`config.mk`:
```
export PLATFORM = ihp-sg13g2
export DESIGN_NAME = seq_multiplier
export DESIGN_NICKNAME = d
export VERILOG_FILES = /design/src/rtl/seq_multiplier.sv
export SDC_FILE = /design/constraint.sdc
export NUM_CORES = 1
export LEC_CHECK = 0
export BUFFER_PORTS_ARGS = -buffer_cell sg13g2_buf_2
export CELL_PAD_IN_SITES_DETAIL_PLACEMENT = 1
export CELL_PAD_IN_SITES_GLOBAL_PLACEMENT = 2
export CORE_UTILIZATION = 38
export DETAILED_ROUTE_END_ITERATION = 10
export PLACE_DENSITY_LB_ADDON = 0.1
export REMOVE_ABC_BUFFERS = 1
export SYNTH_ARGS = -nofsm -noshare
export SYNTH_HDL_FRONTEND = slang
export SYNTH_SLANG_ARGS = --single-unit
```
`constraint.sdc`:
```
create_clock -name clk -period 3.25 [get_ports clk]
set_input_delay 0.4875 -clock clk [delete_from_list [all_inputs] [get_ports clk]]
set_output_delay 0.4875 -clock clk [all_outputs]
set_load 0.03 [all_outputs]
```
`src/rtl/seq_multiplier.sv`:
```
// Iterative shift-add multiplier: WIDTH x WIDTH -> 2*WIDTH product, signed or unsigned.
// Magnitudes are multiplied over WIDTH cycles; the sign is applied once in a final fix-up cycle.
module seq_multiplier #(
  parameter int WIDTH = 32
) (
  input  logic               clk,
  input  logic               reset,
  input  logic               start,
  input  logic               signed_op,
  input  logic [WIDTH-1:0]   a,
  input  logic [WIDTH-1:0]   b,
  output logic               busy,
  output logic               done,
  output logic [2*WIDTH-1:0] product
);

  localparam int               CNT_W    = $clog2(WIDTH + 1);
  localparam logic [CNT_W-1:0] CNT_ONE  = CNT_W'(1);
  localparam logic [CNT_W-1:0] CNT_INIT = CNT_W'(WIDTH);

  typedef enum logic [1:0] {IDLE, RUN, FIX} state_t;

  state_t             state_q;
  logic [2*WIDTH:0]   acc_q, acc_d;
  logic [WIDTH-1:0]   mcand_q;
  logic [CNT_W-1:0]   cnt_q;
  logic               neg_q;
  logic               busy_q;
  logic               done_q;
  logic [2*WIDTH-1:0] product_q;
  logic [WIDTH:0]     upper_sum;

  function automatic logic [WIDTH-1:0] magnitude(input logic [WIDTH-1:0] x,
                                                 input logic            is_signed);
    return (is_signed && x[WIDTH-1]) ? -x : x;
  endfunction

  function automatic logic [2*WIDTH-1:0] apply_sign(input logic [2*WIDTH-1:0] mag,
                                                    input logic              negate);
    return negate ? (~mag + (2*WIDTH)'(1)) : mag;
  endfunction

  // One shift-add step: the top bit is always clear before the add, so the carry fits.
  always_comb begin
    upper_sum = acc_q[2*WIDTH:WIDTH] + {1'b0, mcand_q};
    acc_d     = acc_q[0] ? {1'b0, upper_sum, acc_q[WIDTH-1:1]}
                         : {1'b0, acc_q[2*WIDTH:1]};
  end

  always_ff @(posedge clk or negedge reset) begin
    if (!reset) begin
      state_q   <= IDLE;
      acc_q     <= '0;
      mcand_q   <= '0;
      cnt_q     <= '0;
      neg_q     <= 1'b0;
      busy_q    <= 1'b0;
      done_q    <= 1'b0;
      product_q <= '0;
    end else begin
      done_q <= 1'b0;
      unique case (state_q)
        IDLE: begin
          if (start) begin
            mcand_q <= magnitude(a, signed_op);
            acc_q   <= {{(WIDTH+1){1'b0}}, magnitude(b, signed_op)};
            neg_q   <= signed_op & (a[WIDTH-1] ^ b[WIDTH-1]);
            cnt_q   <= CNT_INIT;
            busy_q  <= 1'b1;
            state_q <= RUN;
          end
        end
        RUN: begin
          acc_q <= acc_d;
          cnt_q <= cnt_q - CNT_ONE;
          if (cnt_q == CNT_ONE) state_q <= FIX;
        end
        FIX: begin
          // Busy drops with done so a start held in the done cycle is taken next edge.
          product_q <= apply_sign(acc_q[2*WIDTH-1:0], neg_q);
          done_q    <= 1'b1;
          busy_q    <= 1'b0;
          state_q   <= IDLE;
        end
        default: state_q <= IDLE;
      endcase
    end
  end

  assign busy    = busy_q;
  assign done    = done_q;
  assign product = product_q;

endmodule

```
`ihp-sg13g2_excerpts/config.mk`:
```
# Excerpt of ihp-sg13g2/config.mk
# A value set with ?= is a default, which the design's own settings replace.
export DONT_USE_CELLS += \
sg13g2_lgcp_1 \
sg13g2_sighold \
sg13g2_slgcp_1 \
sg13g2_dfrbp_2
export MIN_ROUTING_LAYER    ?= Metal2
export MAX_ROUTING_LAYER    ?= Metal5
```
`ihp-sg13g2_excerpts/tech.lef`:
```
# Excerpt of ihp-sg13g2/lef/sg13g2_tech.lef
LAYER Metal2
  TYPE ROUTING ;
  DIRECTION VERTICAL ;
  PITCH 0.48 ;
  WIDTH 0.20 ;
END Metal2
LAYER Metal3
  TYPE ROUTING ;
  DIRECTION HORIZONTAL ;
  PITCH 0.42 ;
  WIDTH 0.20 ;
END Metal3
LAYER Metal4
  TYPE ROUTING ;
  DIRECTION VERTICAL ;
  PITCH 0.48 ;
  WIDTH 0.20 ;
END Metal4
LAYER Metal5
  TYPE ROUTING ;
  DIRECTION HORIZONTAL ;
  PITCH 0.42 ;
  WIDTH 0.20 ;
END Metal5
# Excerpt of ihp-sg13g2/lef/sg13g2_stdcell.lef
SITE CoreSite
  CLASS CORE ;
  SIZE 0.48 BY 3.78 ;
END CoreSite
```
`ihp-sg13g2_excerpts/setRC.tcl`:
```
# Excerpt of ihp-sg13g2/setRC.tcl
# kohm/um and pF/um, for estimates until the routed wires are extracted.
set_layer_rc -layer Metal2 -resistance 2.53519E-03 -capacitance 1.69121E-04
set_layer_rc -layer Metal3 -resistance 1.54329E-03 -capacitance 1.82832E-04
set_layer_rc -layer Metal4 -resistance 6.31424E-04 -capacitance 1.66454E-04
set_layer_rc -layer Metal5 -resistance 6.84051E-04 -capacitance 8.57431E-05
set_wire_rc -signal -resistance 2.07259E-03 -capacitance 1.73072E-04
set_wire_rc -clock -resistance 2.48603E-03 -capacitance 1.44812E-04
```
`ihp-sg13g2_excerpts/cells.lib`:
```
/* Excerpt of the cell library that the flow read, with its values unchanged. It holds, for a
   selection of cell families, the type with the most instances after synthesis (run 1). Some cells
   of the worst setup path after layout (run 1) are included. Delay tables are given for some arcs
   of that path. Other cells, attributes and tables are omitted. */
/* ihp-sg13g2/lib/sg13g2_stdcell_typ_1p20V_25C.lib */
library (sg13g2_stdcell_typ_1p20V_25C) {
  delay_model : table_lookup;
  capacitive_load_unit (1,pf);
  leakage_power_unit : "1pW";
  time_unit : "1ns";
  voltage_unit : "1V";
  nom_temperature : 25;
  nom_voltage : 1.2;
  operating_conditions (sg13g2_stdcell_typ_1p20V_25C) {
    process : 1;
    temperature : 25;
    voltage : 1.2;
  }
  lu_table_template (TIMING_DELAY_7x7ds1) {
    variable_1 : input_net_transition;
    variable_2 : total_output_net_capacitance;
  }
  cell (sg13g2_buf_1) {
    area : 7.2576;
    cell_leakage_power : 110.317;
    pin (X) {
      direction : "output";
      function : "A";
    }
    pin (A) {
      direction : "input";
      capacitance : 0.00226339;
    }
  }
  cell (sg13g2_dfrbpq_1) {
    area : 48.9888;
    cell_leakage_power : 510.516;
    pin (Q) {
      direction : "output";
      function : "IQ";
    }
    pin (CLK) {
      direction : "input";
      capacitance : 0.00276968;
    }
    pin (D) {
      direction : "input";
      capacitance : 0.00141962;
    }
    pin (RESET_B) {
      direction : "input";
      capacitance : 0.00508666;
    }
    ff (IQ,IQN) {
      clear : "RESET_B'";
      clocked_on : "CLK";
      next_state : "D";
    }
  }
  cell (sg13g2_nand2_1) {
    area : 7.2576;
    cell_leakage_power : 81.2456;
    pin (Y) {
      direction : "output";
      function : "!(A*B)";
    }
    pin (A) {
      direction : "input";
      capacitance : 0.00288593;
    }
    pin (B) {
      direction : "input";
      capacitance : 0.00297812;
    }
  }
  cell (sg13g2_nand4_1) {
    area : 10.8864;
    pin (Y) {
      direction : "output";
      function : "!(A*B*C*D)";
      timing () {
        related_pin : "C";
        timing_sense : negative_unate;
        timing_type : combinational;
        cell_fall (TIMING_DELAY_7x7ds1) {
          index_1 ("0.0186, 0.0966, 0.174, 0.3294, 0.6408, 1.263, 2.5074");
          index_2 ("0.001, 0.0234, 0.039, 0.0648, 0.108, 0.18, 0.3");
          values ( \
            "0.0791897, 0.257114, 0.379621, 0.581898, 0.920276, 1.48483, 2.42468", \
            "0.10484, 0.287102, 0.410026, 0.612881, 0.951772, 1.51633, 2.45636", \
            "0.122763, 0.31317, 0.436788, 0.639716, 0.978718, 1.5433, 2.48382", \
            "0.149237, 0.359991, 0.487556, 0.692292, 1.03187, 1.59691, 2.53813", \
            "0.184844, 0.43981, 0.57861, 0.793643, 1.13878, 1.70466, 2.64554", \
            "0.231357, 0.56474, 0.728882, 0.968928, 1.3381, 1.91894, 2.86522", \
            "0.305536, 0.750595, 0.96008, 1.24848, 1.67121, 2.30329, 3.28792" \
          );
        }
      }
    }
    pin (A) {
      direction : "input";
      capacitance : 0.00287103;
    }
    pin (B) {
      direction : "input";
      capacitance : 0.00301034;
    }
    pin (C) {
      direction : "input";
      capacitance : 0.00302907;
    }
    pin (D) {
      direction : "input";
      capacitance : 0.00299934;
    }
  }
  cell (sg13g2_o21ai_1) {
    area : 9.072;
    cell_leakage_power : 126.64;
    pin (Y) {
      direction : "output";
      function : "!((A1+A2)*B1)";
      timing () {
        related_pin : "A2";
        timing_sense : negative_unate;
        timing_type : combinational;
        cell_rise (TIMING_DELAY_7x7ds1) {
          index_1 ("0.0186, 0.0966, 0.174, 0.3294, 0.6408, 1.263, 2.5074");
          index_2 ("0.001, 0.0234, 0.039, 0.0648, 0.108, 0.18, 0.3");
          values ( \
            "0.0584838, 0.216364, 0.323736, 0.501108, 0.797254, 1.29094, 2.11355", \
            "0.0878974, 0.251992, 0.359716, 0.537206, 0.834034, 1.32767, 2.1505", \
            "0.108542, 0.286795, 0.394957, 0.572486, 0.869307, 1.3633, 2.186", \
            "0.138326, 0.351492, 0.466028, 0.646014, 0.942668, 1.43697, 2.25916", \
            "0.182284, 0.454787, 0.590403, 0.787454, 1.09313, 1.58775, 2.4096", \
            "0.246029, 0.602823, 0.773941, 1.01491, 1.36082, 1.8818, 2.7062", \
            "0.341258, 0.812032, 1.03885, 1.34698, 1.78162, 2.39048, 3.28783" \
          );
        }
      }
    }
    pin (A1) {
      direction : "input";
      capacitance : 0.00337155;
    }
    pin (A2) {
      direction : "input";
      capacitance : 0.0033406;
    }
    pin (B1) {
      direction : "input";
      capacitance : 0.00320963;
    }
  }
  cell (sg13g2_or3_1) {
    area : 12.7008;
    pin (X) {
      direction : "output";
      function : "(A+B+C)";
      timing () {
        related_pin : "C";
        timing_sense : positive_unate;
        timing_type : combinational;
        cell_fall (TIMING_DELAY_7x7ds1) {
          index_1 ("0.0186, 0.0966, 0.174, 0.3294, 0.6408, 1.263, 2.5074");
          index_2 ("0.001, 0.0234, 0.039, 0.0648, 0.108, 0.18, 0.3");
          values ( \
            "0.11264, 0.18736, 0.225768, 0.284654, 0.381402, 0.541525, 0.807811", \
            "0.141305, 0.216676, 0.254781, 0.314059, 0.410709, 0.570823, 0.837259", \
            "0.164365, 0.241043, 0.27962, 0.339115, 0.436031, 0.596188, 0.862563", \
            "0.199386, 0.278259, 0.316905, 0.37684, 0.474305, 0.634851, 0.901166", \
            "0.247848, 0.333104, 0.372336, 0.432446, 0.529649, 0.690653, 0.957826", \
            "0.310212, 0.407046, 0.448191, 0.509213, 0.606431, 0.766258, 1.0334", \
            "0.393843, 0.510343, 0.555991, 0.619816, 0.718433, 0.879112, 1.14576" \
          );
        }
      }
    }
    pin (A) {
      direction : "input";
      capacitance : 0.00259423;
    }
    pin (B) {
      direction : "input";
      capacitance : 0.00252763;
    }
    pin (C) {
      direction : "input";
      capacitance : 0.00240308;
    }
  }
  cell (sg13g2_xnor2_1) {
    area : 14.5152;
    cell_leakage_power : 194.767;
    pin (Y) {
      direction : "output";
      function : "!(A^B)";
    }
    pin (A) {
      direction : "input";
      capacitance : 0.00562179;
    }
    pin (B) {
      direction : "input";
      capacitance : 0.00508831;
    }
  }
}
```
=== After elaboration in Yosys (flattened, before gate mapping) ===
Index checks and enable logic that the tools add are counted.

* Logic and storage cells: 44
* Input port bits: 68
* Register bits: 172

* Mux-type cells: 14
* Eq/ne operators: 5
* Reduce and logical (&&, ||, !) cells: 9
* Bitwise logic cells: 3
* Add/sub/neg operators: 5

{| class="wikitable"
|+ Operator list
! cell !! count
|-
| $pmux 65 s2 || 1
|-
| $mux 64 || 2
|-
| $mux 65 || 1
|-
| $add 64x1->64 const B || 1
|-
| $mux 32 || 2
|-
| $neg 32->32 || 2
|-
| $not 64->64 || 1
|-
| $add 33x32->33 || 1
|-
| $pmux 6 s2 || 1
|-
| $reduce_and 2->1 || 4
|-
| $eq 6x1->1 const B || 1
|-
| $mux 6 || 1
|-
| $sub 6x1->6 const B || 1
|-
| $mux 2 || 2
|-
| $ne 2x2->1 const B || 2
|-
| $pmux 2 s2 || 1
|-
| $reduce_bool 2->1 || 2
|-
| $eq 2x1->1 const B || 1
|-
| $eq 2x2->1 const B || 1
|-
| $logic_and 1x1->1 || 2
|-
| $logic_not 2->1 || 1
|-
| $mux 1 || 2
|-
| $pmux 1 s2 || 1
|-
| $and 1x1->1 || 1
|-
| $xor 1x1->1 || 1
|}

=== Logic depth before layout (Yosys ltp) ===
Gate-level depths: netlist (run 1).

* Depth in word-level cells: 4
* Mapped depth: 17
* Gate-level depth less buffers: 13

=== Worst setup path after synthesis (run 1) ===
OpenSTA, ideal clock, no wires.

* Path kind: input to register
* Start point: input b[0]
* End point: register acc_q[29]
* Data arrival time: 2.543 ns
* Stages: 15
* Setup slack: 0.579 ns
* Library setup time: 0.128 ns
* Path buffers: 2
* Data required time: 3.122 ns
* Cells stage by stage: or4_1 nor4_2 nand2b_1 or3_1 buf_1 nor4_2 nand4_1 or4_1 or3_1 buf_1 or4_1 nor3_2 a21oi_1 xnor2_1 o21ai_1

* Longest elaborated chain between the ends: 4

{| class="wikitable"
|+ RTL lines
! what !! line !! text
|-
| start: declaration || 11 || <nowiki>input logic [WIDTH-1:0] b,</nowiki>
|-
| $neg 32->32 || 35 || <nowiki>return (is_signed && x[WIDTH-1]) ? -x : x;</nowiki>
|-
| $mux 32 || 35 ||
|-
| $mux 65 || 64 || <nowiki>if (start) begin</nowiki>
|-
| $pmux 65 s2 || 62 || <nowiki>unique case (state_q)</nowiki>
|-
| end signal: assignment || 66 || <nowiki>acc_q <= {{(WIDTH+1){1'b0}}, magnitude(b, signed_op)};</nowiki>
|-
| end: declaration || 24 || <nowiki>logic [2*WIDTH:0] acc_q, acc_d;</nowiki>
|}

No other way between the ends. The select of a mux whose other input is x is not followed.
A chain may end at the register's enable or synchronous reset.

=== Final worst setup path (run 1) ===
* Start point: register acc_q[1]
* End point: register product_q[63], in the netlist product[63]

* Longest elaborated chain between the ends: 3

{| class="wikitable"
|+ RTL lines
! what !! line !! text
|-
| $not 64->64 || 40 || <nowiki>return negate ? (~mag + (2*WIDTH)'(1)) : mag;</nowiki>
|-
| $add 64x1->64 || 40 ||
|-
| $mux 64 || 40 ||
|-
| end signal: assignment || 80 || <nowiki>product_q <= apply_sign(acc_q[2*WIDTH-1:0], neg_q);</nowiki>
|-
| end: declaration || 30 || <nowiki>logic [2*WIDTH-1:0] product_q;</nowiki>
|}

No other way between the ends.

=== The excerpt's cells in the synthesized netlist (run 1) ===
{| class="wikitable"
|+ Instances and area
! library cell !! count !! area (um2)
|-
| o21ai_1 || 211 || 1914.2
|-
| nand2_1 || 198 || 1437.0
|-
| dfrbpq_1 || 171 || 8377.1
|-
| buf_1 || 116 || 841.9
|-
| xnor2_1 || 102 || 1480.6
|-
| nand4_1 || 15 || 163.3
|-
| or3_1 || 11 || 139.7
|-
| other types (23) || 540 || 5410.3
|-
| total || 1364 || 19764.0
|}

=== Slew, load and delay along the final worst setup path (run 1) ===
Loads are pin plus wire capacitance. Wire resistance can move a delay away from a plain table lookup.

* Path kind: register to register
* Launch clock arrival: 0.3777 ns

{| class="wikitable"
|+ Arc by arc
! library cell !! timing arc !! edges !! wire delay to the input (ns) !! input slew (ns) !! output load (pF) !! arc delay (ns)
|-
| dfrbpq_1 || CLK to Q || rise to fall || 0.0000 || 0.0279 || 0.0230 || 0.2125
|-
| or3_1 || C to X || fall to fall || 0.0001 || 0.0770 || 0.0185 || 0.1926
|-
| nor4_2 || C to Y || fall to rise || 0.0002 || 0.0825 || 0.0190 || 0.2198
|-
| nand4_1 || C to Y || rise to fall || 0.0003 || 0.2137 || 0.0112 || 0.2185
|-
| or4_1 || C to X || fall to fall || 0.0002 || 0.1650 || 0.0239 || 0.3000
|-
| or4_1 || B to X || fall to fall || 0.0004 || 0.1060 || 0.0232 || 0.2958
|-
| or4_1 || B to X || fall to fall || 0.0009 || 0.1048 || 0.0208 || 0.2868
|-
| or3_1 || C to X || fall to fall || 0.0006 || 0.1036 || 0.0160 || 0.1940
|-
| or3_1 || B to X || fall to fall || 0.0001 || 0.0742 || 0.0076 || 0.1704
|-
| nand2b_1 || A_N to Y || fall to fall || 0.0001 || 0.0465 || 0.0069 || 0.0996
|-
| or2_1 || B to X || fall to fall || 0.0000 || 0.0617 || 0.0075 || 0.1226
|-
| o21ai_1 || A2 to Y || fall to rise || 0.0001 || 0.0404 || 0.0060 || 0.1025
|-
| xnor2_1 || B to Y || rise to rise || 0.0000 || 0.0968 || 0.0041 || 0.1098
|-
| o21ai_1 || A2 to Y || rise to fall || 0.0000 || 0.0744 || 0.0017 || 0.0594
|}

* Data arrival time: 2.9649 ns
* Data required time: 3.5082 ns
* Setup slack: 0.5433 ns

==> out/summary.json, run 1 <==
{
  "status": "finished, violations left",
  "violations": "fanout limit",
  "period_share_pct": 83.3,
  "fp.dieW_um": 263,
  "power_density_mw_per_mm2": 475,
  "cts_tree": "done",
  "worst_skew_pair.late_latency_ps": 380,
  "antenna_cells_inserted": 0,
  "post_synth_instance_area_mm2": 0.0198,
  "finalHoldViolCount": 0,
  "leakage_uw": 1.75,
  "placedCellCount": 1499,
  "die_area_mm2": 0.0692,
  "timing_worst_setup_path_type": "reg -> reg",
  "die_height_um": 263,
  "globalRoutemetal4Util_pct": 0.112,
  "worst-endpoint-required_ps": 3510,
  "htreeDepth": 5,
  "dp_hpwl_um": 34600,
  "area.growth.synth_to_final_pct": 13.9,
  "vias": 9533,
  "regToRegSetupSlack_ps": 540,
  "timing.critical_path.from_type": "flip-flop",
  "multiInputGateArea_mm2": 0.0100,
  "final_weighted_congestion_of_routability_driven_global_placement": 0.496,
  "clk_root_buffer_cell": "buf_8",
  "dr.pass1.iters": 4,
  "regArea_mm2": 0.00838,
  "syn_avg_cell_area_um2": 14.5,
  "initial_core_util_pct": 39.0,
  "setup_repair_after_global_routing_missed_its_margin": "no",
  "wirelength_um": 44100,
  "max_freq_mhz": 369,
  "ir_drop_uv": 8500,
  "cts_max_path_buffers": 3,
  "postCtsHoldBufs": 0,
  "busiest_metal_layer_after_global_routing": "Metal2",
  "cts_resized": 0,
  "path_clk_slew_ps": 30,
  "drt-wirelength-per-cell_um": 28.3,
  "ys_seq_elements": 171,
  "slew_headroom_pct": 83.4,
  "globalRouteOverflowTotal": 0,
  "drtAntennaViolNets": 0,
  "floorplan.io_pins": 134,
  "maximum_number_of_pins_on_one_net_before_global_route_repair": 17,
  "post-route-util_pct": 44.4,
  "worstMarginPinSlew_ps": 416,
  "cp_max_fo": 5,
  "synth_seq_area_share_pct": 42.4,
  "yosys_warnings": 1,
  "grt_first_pass_wirelength_um": 69400,
  "drv_fanout": 1,
  "timing.setup.tns_ps": 0,
  "final_layout_size_suffix_gt1_share_pct": 12.3,
  "finalSetupViolations": 0,
  "groute.usage.overall_pct": 8.42,
  "worst_clock_skew_ps": 12.5,
  "layoutNonFillerInstCount": 1559,
  "groute.layer.metal2.usage_pct": 20.9,
  "rows": 59,
  "final_max_slew_viol_count": 0,
  "final_nets": 1618,
  "drt_first_iter_violations": 425,
  "cts_num_sinks": 171,
  "netlist-cell-type-count": 30,
  "fp.coreArea_mm2": 0.0507,
  "cp-end-kind": "flip-flop",
  "first_global_vias": 10200,
  "placement.io_buffers": 133,
  "syn-instance-count": 1364,
  "post_drt_via_cell_ratio": 6.11,
  "post_dp_cell_area_mm2": 0.0210,
  "synth_flop_cell": "dfrbpq_1",
  "holdCritPathClass": "reg -> reg",
  "nFillCells": 3555,
  "finalInstanceArea_mm2": 0.0225,
  "cts_made_buffers": 49,
  "arrival_ps": 2960,
  "cap_violations": 0,
  "number_of_post_cts_setup_repair_buffers": 0,
  "well_tap_count": 0,
  "metal3_usage_pct": 13.4,
  "drc": 0,
  "fin_crit_ps": 2710,
  "antenna_found_initial": 0
}
[registers in the layout, indices dropped and copies added, names as in the netlist]
name / flops
acc_q: 64
product: 64
neg_q: 1
cnt_q: 6
state_q: 2
done: 1
busy: 1
mcand_q: 32
[routing by layer]
| layer | part of all wire (%) | routed length [µm] |
|---|---|---|
| Metal5 | 0.020 | 9 |
| Metal4 | 1.3 | 566 |
| Metal3 | 45 | 19700 |
| Metal2 | 54 | 23800 |
[worst max-delay path, stage by stage, from the launching register on]
cell and delay [ps]:
dfrbpq_1 210, or3_1 190, nor4_2 220, nand4_1 220, or4_1 300, or4_1 300
or4_1 290, or3_1 190, or3_1 170, nand2b_1 100, or2_1 120, o21ai_1 100
xnor2_1 110, o21ai_1 60
[synthesized netlist by cell type (6+ instances only)]
master    count  area share, %
nor3_1       43            2.0
nand2_1     198            7.3
a22oi_1      55            3.0
xor2_1       80            5.9
or2_1        22            1.0
o21ai_1     211            9.7
a21oi_1      33            1.5
and2_1       13           0.60
or3_1        11           0.71
xnor2_1     102            7.5
nor4_2        6           0.66
a21o_1       20            1.3
nand4_1      15           0.83
nor2_1       77            2.8
nor2b_1      11           0.50
or4_1        15            1.1
nand3_1      27            1.2
a221oi_1     12           0.88
dfrbpq_1    171             42
nor4_1       12           0.66
buf_1       116            4.3
nand2b_1     15           0.69
inv_1        81            2.2
[path summary, 6_finish.rpt]
path	from	endpoint	depth (start not counted)
setup / recovery	acc_q[1]$_DFFE_PN0P_	product[63]$_DFFE_PN0P_	13
hold / removal	product[6]$_DFFE_PN0P_	product[6]$_DFFE_PN0P_	2
setup reg to reg	acc_q[1]$_DFFE_PN0P_	product[63]$_DFFE_PN0P_	13
hold reg to reg	product[6]$_DFFE_PN0P_	product[6]$_DFFE_PN0P_	2
max in group asynchronous	reset	acc_q[0]$_DFFE_PN0P_	5
min in group asynchronous	reset	product[41]$_DFFE_PN0P_	2
[cell usage in the layout, fill, tap and decap left out, drive strengths merged, types with 11 or more instances in the layout]
master,netlist,routed
buf,120,304
o21ai,211,211
nand2,198,198
dfrbpq,171,171
xnor2,102,102
inv,81,92
xor2,80,80
nor2,77,77
a22oi,55,55
nor3,44,44
a21oi,33,33
nand3,27,27
or2,22,22
a21o,20,20
nor4,18,18
nand2b,15,15
nand4,15,15
or4,15,15
and2,13,13
a221oi,12,12
or3,11,11
nor2b,11,11
[report_power, final]
part,internal (µW),total [µW],switching (µW)
combinational,1500,3640,2150
clock,1470,2220,746
sequential,4200,4840,638
total,7170,10700,3530
[layout make-up]
cell class | count | area share, %
Clock inverter | 11 | 0.266
Clock buffer | 49 | 6.68
Timing Repair Buffer | 255 | 9.31
Sequential cell | 171 | 37.2
Multi-Input combinational cell | 992 | 44.6
Inverter | 81 | 1.96
[cell families (layout without fill, tap and decap cells)]
logic type / count (synthesis) / count (layout) / synth area share, %
AND/OR/NAND/NOR: 478 / 478 / 20.9
AO/OA/AOI/OAI: 331 / 331 / 16.4
buffers and inverters: 201 / 396 / 6.83
XOR/XNOR: 182 / 182 / 13.4
flip-flops: 171 / 171 / 42.4
multiplexers: 1 / 1 / 0.0918
[per-stage QoR]
step / hold slack [ps] / setup WS, ps / total power, µW
global placement: 270 / 317 / 8480
CTS: 284 / 503 / 10800
detailed placement: 276 / 265 / 8560
global route: 300 / 257 / 11400
finish: 279 / 543 / 10700
floorplan: 268 / 500 / 7340
Power figures use the tool's default switching activity.
==> run 2, diff against run 1 <==
--- a/config.mk
+++ b/config.mk
@@ -5,10 +5,11 @@
 export SDC_FILE = /design/constraint.sdc
 export NUM_CORES = 1
 export LEC_CHECK = 0
+export ABC_AREA = 1
 export BUFFER_PORTS_ARGS = -buffer_cell sg13g2_buf_2
 export CELL_PAD_IN_SITES_DETAIL_PLACEMENT = 1
 export CELL_PAD_IN_SITES_GLOBAL_PLACEMENT = 2
-export CORE_UTILIZATION = 38
+export CORE_UTILIZATION = 34
 export DETAILED_ROUTE_END_ITERATION = 10
 export PLACE_DENSITY_LB_ADDON = 0.1
 export REMOVE_ABC_BUFFERS = 1
==> constraint.sdc (replaced) <==
create_clock -name clk -period 2.4 [get_ports clk]
set_input_delay 0.36 -clock clk [delete_from_list [all_inputs] [get_ports clk]]
set_output_delay 0.36 -clock clk [all_outputs]
set_load 0.03 [all_outputs]
==> run 2 against run 1 <==
The run ends with fanout limit, setup timing unresolved. Sequential power increased by 29%. Via count is 22% higher. Maximum frequency down 29%. Cell count is 36% higher. Sequential share of layout area shrank 5.9 points. Register-to-register slack worse by 2000 ps. Core utilization is 4.0 points higher. Synthesized cell count up 2.4%. Count of clock-buffer cells in the layout stayed put. Sequential cell count stayed put. Global-route usage is 2.8 points higher. Critical path type unchanged.
==> out/summary.json, run 2 <==
{
  "path_clk_slew": {"value": 30, "unit": "ps", "change": "about the same"},
  "multiInputGateArea": {"value": 0.00993, "unit": "mm²", "change": "-1.1%"},
  "cts_num_sinks": {"value": 171, "change": "unchanged"},
  "floorplan.io_pins": {"value": 134, "change": "unchanged"},
  "finalSetupViolations": {"value": 76, "change": "+76"},
  "synth_flop_cell": "dfrbpq_1",
  "dp_hpwl": {"value": 38600, "unit": "µm", "change": "+12%"},
  "synth_seq_area_share": {"value": 43.7, "unit": "%", "change": "+1.4 points"},
  "power.share.clock": {"value": 17.7, "unit": "%", "change": "-3.0 points"},
  "violations": "fanout limit, setup timing",
  "post_dp_cell_area": {"value": 0.0223, "unit": "mm²", "change": "+6.4%"},
  "holdCritPathClass": "in -> reg",
  "crit_top_cell": "nor2_2",
  "worst_clock_skew": {"value": 13.2, "unit": "ps", "change": "+0.668 ps"},
  "initial_core_util": {"value": 34.5, "unit": "%", "change": "-4.4 points"},
  "max_freq": {"value": 263, "unit": "MHz", "change": "-29%"},
  "post_drt_via_cell_ratio": {"value": 5.49, "change": "-10%"},
  "cp_max_fo": {"value": 3, "change": "-2"},
  "maximum_number_of_pins_on_one_net_before_global_route_repair": {"value": 17, "change": "unchanged"},
  "cts_max_path_buffers": {"value": 3, "change": "unchanged"},
  "status": "finished, violations left",
  "post_synth_instance_area": {"value": 0.0191, "unit": "mm²", "change": "-3.1%"},
  "fin_crit": {"value": 3810, "unit": "ps", "change": "+1100 ps"},
  "synth_top_area_cell": "dfrbpq_1",
  "netlist-cell-type-count": {"value": 31, "change": "+3.3%"},
  "layoutNonFillerInstCount": {"value": 2117, "change": "+36%"},
  "synth.area.top_cells": "dfrbpq_1 (44%), a21oi_1 (8.1%), nor2_1 (7.5%)",
  "arrival": {"value": 4060, "unit": "ps", "change": "+1100 ps"},
  "yosys_warnings": {"value": 1, "change": "unchanged"},
  "placement.io_buffers": {"value": 133, "change": "unchanged"},
  "post-route-util": {"value": 48.4, "unit": "%", "change": "+4.0 points"},
  "final_layout_size_suffix_gt1_share": {"value": 19.9, "unit": "%", "change": "+7.6 points"},
  "worst_skew_pair.late_latency": {"value": 380, "unit": "ps", "change": "about the same"},
  "worst-endpoint-required": {"value": 2650, "unit": "ps", "change": "-860 ps"},
  "finalHoldViolCount": {"value": 0, "change": "unchanged"},
  "vias": {"value": 11600, "change": "+22%"},
  "power_density": {"value": 639, "unit": "mW/mm²", "change": "+34%"},
  "syn-instance-count": {"value": 1397, "change": "+2.4%"},
  "globalRouteOverflowTotal": {"value": 0, "change": "unchanged"},
  "timing.critical_path.from_type": "flip-flop",
  "ys_seq_elements": {"value": 171, "change": "unchanged"},
  "ir_drop": {"value": 10200, "unit": "µV", "change": "+20%"},
  "area.growth.synth_to_final_pct": 40.0,
  "drt_first_iter_violations": {"value": 571, "change": "+34%"},
  "fp.coreArea": {"value": 0.0555, "unit": "mm²", "change": "+9.3%"},
  "proportion_of_netlist_area_held_by_the_largest_area_contributor": {"value": 43.7, "unit": "%", "change": "+1.4 points"},
  "total_power": {"value": 17100, "unit": "µW", "change": "+60%"},
  "final_weighted_congestion_of_routability_driven_global_placement": {"value": 0.501, "change": "+1.0%"},
  "drtAntennaViolNets": {"value": 0, "change": "unchanged"},
  "beginning_of_the_worst_register_to_register_path": "acc_q[0]$_DFFE_PN0P_",
  "drv_fanout": {"value": 1, "change": "unchanged"},
  "nFillCells": {"value": 4074, "change": "+15%"},
  "syn_avg_cell_area": {"value": 13.7, "unit": "µm²", "change": "-5.4%"},
  "well_tap_count": {"value": 0, "change": "unchanged"},
  "rows": {"value": 62, "change": "+5.1%"},
  "cts_tree": "done",
  "antenna_cells_inserted": {"value": 0, "change": "unchanged"},
  "period_share": {"value": 159, "unit": "%", "change": "+75 points"},
  "critical-path-slowest-cell": "dfrbpq_2",
  "clk_root_buffer_cell": "buf_8",
  "layout_setup_ws": {"value": -1410, "unit": "ps", "change": "-1950 ps"},
  "combPwrFrac": {"value": 45.9, "unit": "%", "change": "+12 points"},
  "setup_repair_after_global_routing_missed_its_margin": "yes",
  "min_from": "a[31]",
  "synth_top_cells_by_count": "nor2_1 (198), nand2_1 (192), a21oi_1 (172)",
  "p_seq_share": {"value": 36.4, "unit": "%", "change": "-8.8 points"},
  "groute.usage.overall": {"value": 11.2, "unit": "%", "change": "+2.8 points"},
  "dr.pass1.iters": {"value": 5, "change": "+1"},
  "power.switching_fraction": {"value": 36.0, "unit": "%", "change": "+3.0 points"},
  "wirelength": {"value": 57300, "unit": "µm", "change": "+30%"},
  "drc": {"value": 0, "change": "unchanged"},
  "final_nets": {"value": 2176, "change": "+34%"},
  "cts_made_buffers": {"value": 49, "change": "unchanged"},
  "drt-wirelength-per-cell": {"value": 27.1, "unit": "µm", "change": "-4.2%"},
  "cp-end-kind": "flip-flop",
  "final_max_slew_viol_count": {"value": 0, "change": "unchanged"},
  "die_area": {"value": 0.0742, "unit": "mm²", "change": "+7.2%"},
  "delay_of_the_slowest_critical_path_stage": {"value": 200, "unit": "ps", "change": "-100 ps"},
  "first_global_vias": {"value": 13600, "change": "+34%"},
  "worstMarginPinSlew": {"value": 292, "unit": "ps", "change": "-124 ps"},
  "most_used_standard_cell_by_instance_count_after_synthesis": "nor2_1",
  "placedCellCount": {"value": 1794, "change": "+20%"},
  "leakage": {"value": 1.74, "unit": "µW", "change": "-0.66%"},
  "timing_worst_setup_path_type": "reg -> reg",
  "mostFrequentLayoutCell": "buf_1",
  "regArea": {"value": 0.00838, "unit": "mm²", "change": "about the same"},
  "htreeDepth": {"value": 5, "change": "unchanged"},
  "fp.dieW": {"value": 272, "unit": "µm", "change": "+3.5%"},
  "antenna_found_initial": {"value": 0, "change": "unchanged"},
  "total_switching_power": {"value": 6160, "unit": "µW", "change": "+74%"},
  "setup.worst_path.start": "acc_q[0]$_DFFE_PN0P_",
  "final_cell_mix": "buf_1 (538), dfrbpq_1 (167), nor2_1 (166)",
  "finalInstanceArea": {"value": 0.0268, "unit": "mm²", "change": "+19%"},
  "slew_headroom": {"value": 88.4, "unit": "%", "change": "+4.9 points"},
  "die_height": {"value": 272, "unit": "µm", "change": "+3.5%"},
  "grt_first_pass_wirelength": {"value": 96500, "unit": "µm", "change": "+39%"},
  "intPower": {"value": 11000, "unit": "µW", "change": "+53%"},
  "cap_violations": {"value": 0, "change": "unchanged"},
  "postCtsHoldBufs": {"value": 0, "change": "unchanged"}
}
[run 2: cell count changes after synthesis, moves of 25 or more]
cell     previous run  this run
o21ai_1           211       123
nor3_1             43         8
xor2_1             80        43
nand3_1            27        52
a21oi_1            33       172
nor2_1             77       198
buf_1             116        63
inv_1              81       147
[run 2: area by class of cell]
cell class / count / share of cell area (%)
clock inverter: 11 / 0.223
sequential: 171 / 31.3
clock buffer: 49 / 5.61
timing repair buffer: 725 / 22.4
multi-input combinational: 1010 / 37.0
inverter: 151 / 3.46
[run 2: per-stage QoR]
stage                     hold WS [ps]  setup WS (ps)  setup TNS [ps]
final                              186          -1410          -58820
after global routing               168          -1760          -84320
after CTS                          174          -1050          -51030
after detailed placement           287          -1280          -58150
after global placement             287          -1190          -52130
after floorplan                    271           -910          -68300
[run 2: worst paths after layout]
check	slack, ps	end	depth (start not counted)
max reg2reg	-1410	product[55]$_DFFE_PN0P_	39
max	-1410	product[55]$_DFFE_PN0P_	39
min	190	mcand_q[31]$_DFFE_PN0P_	3
min reg2reg	290	product[62]$_DFFE_PN0P_	2
max in group asynchronous	1410	acc_q[48]$_DFFE_PN0P_	4
min in group asynchronous	290	product[17]$_DFFE_PN0P_	1
[run 2: logic make-up after synthesis]
logic type | count (synthesis) | synth area share [%]
XOR/XNOR | 133 | 10.1
AO/OA/AOI/OAI | 332 | 16.1
buffers and inverters | 216 | 7.04
flip-flops | 171 | 43.7
AND/OR/NAND/NOR | 545 | 23.0
[run 2: routing by layer]
metal   share of wire, %  wire length (µm)  global-route usage [%]  up-vias
Metal5                 0                 0                       0        -
Metal4               3.7              2110                    1.18        0
Metal3                40             23100                    15.7      208
Metal2                56             32100                    29.2     5319
Metal1                 -                 -                       -     6085
[run 2: what timing repair did]
action / in CTS / in global routing
setup buffers: 522 / 118
gates resized for setup: 121 / 112
cloned: 0 / 0
pin swaps: 49 / 119
endpoints found under the setup margin: 75 / 96
[run 2: worst max-delay path: cells and delay by family (launching register included)]
kind	cells	cell delay [ps]
compound gates	1	90
buf+inv	8	700
flops	1	200
simple gates	30	2680
[run 2: power by group through the flow]
stage	Clock [µW]	Sequential (µW)	Combinational (µW)
after CTS	3050	6230	7930
after global routing	3190	6360	8940
after global placement	0	6240	6230
after floorplan	0	6560	3580
final	3030	6230	7860
after detailed placement	0	6250	6350
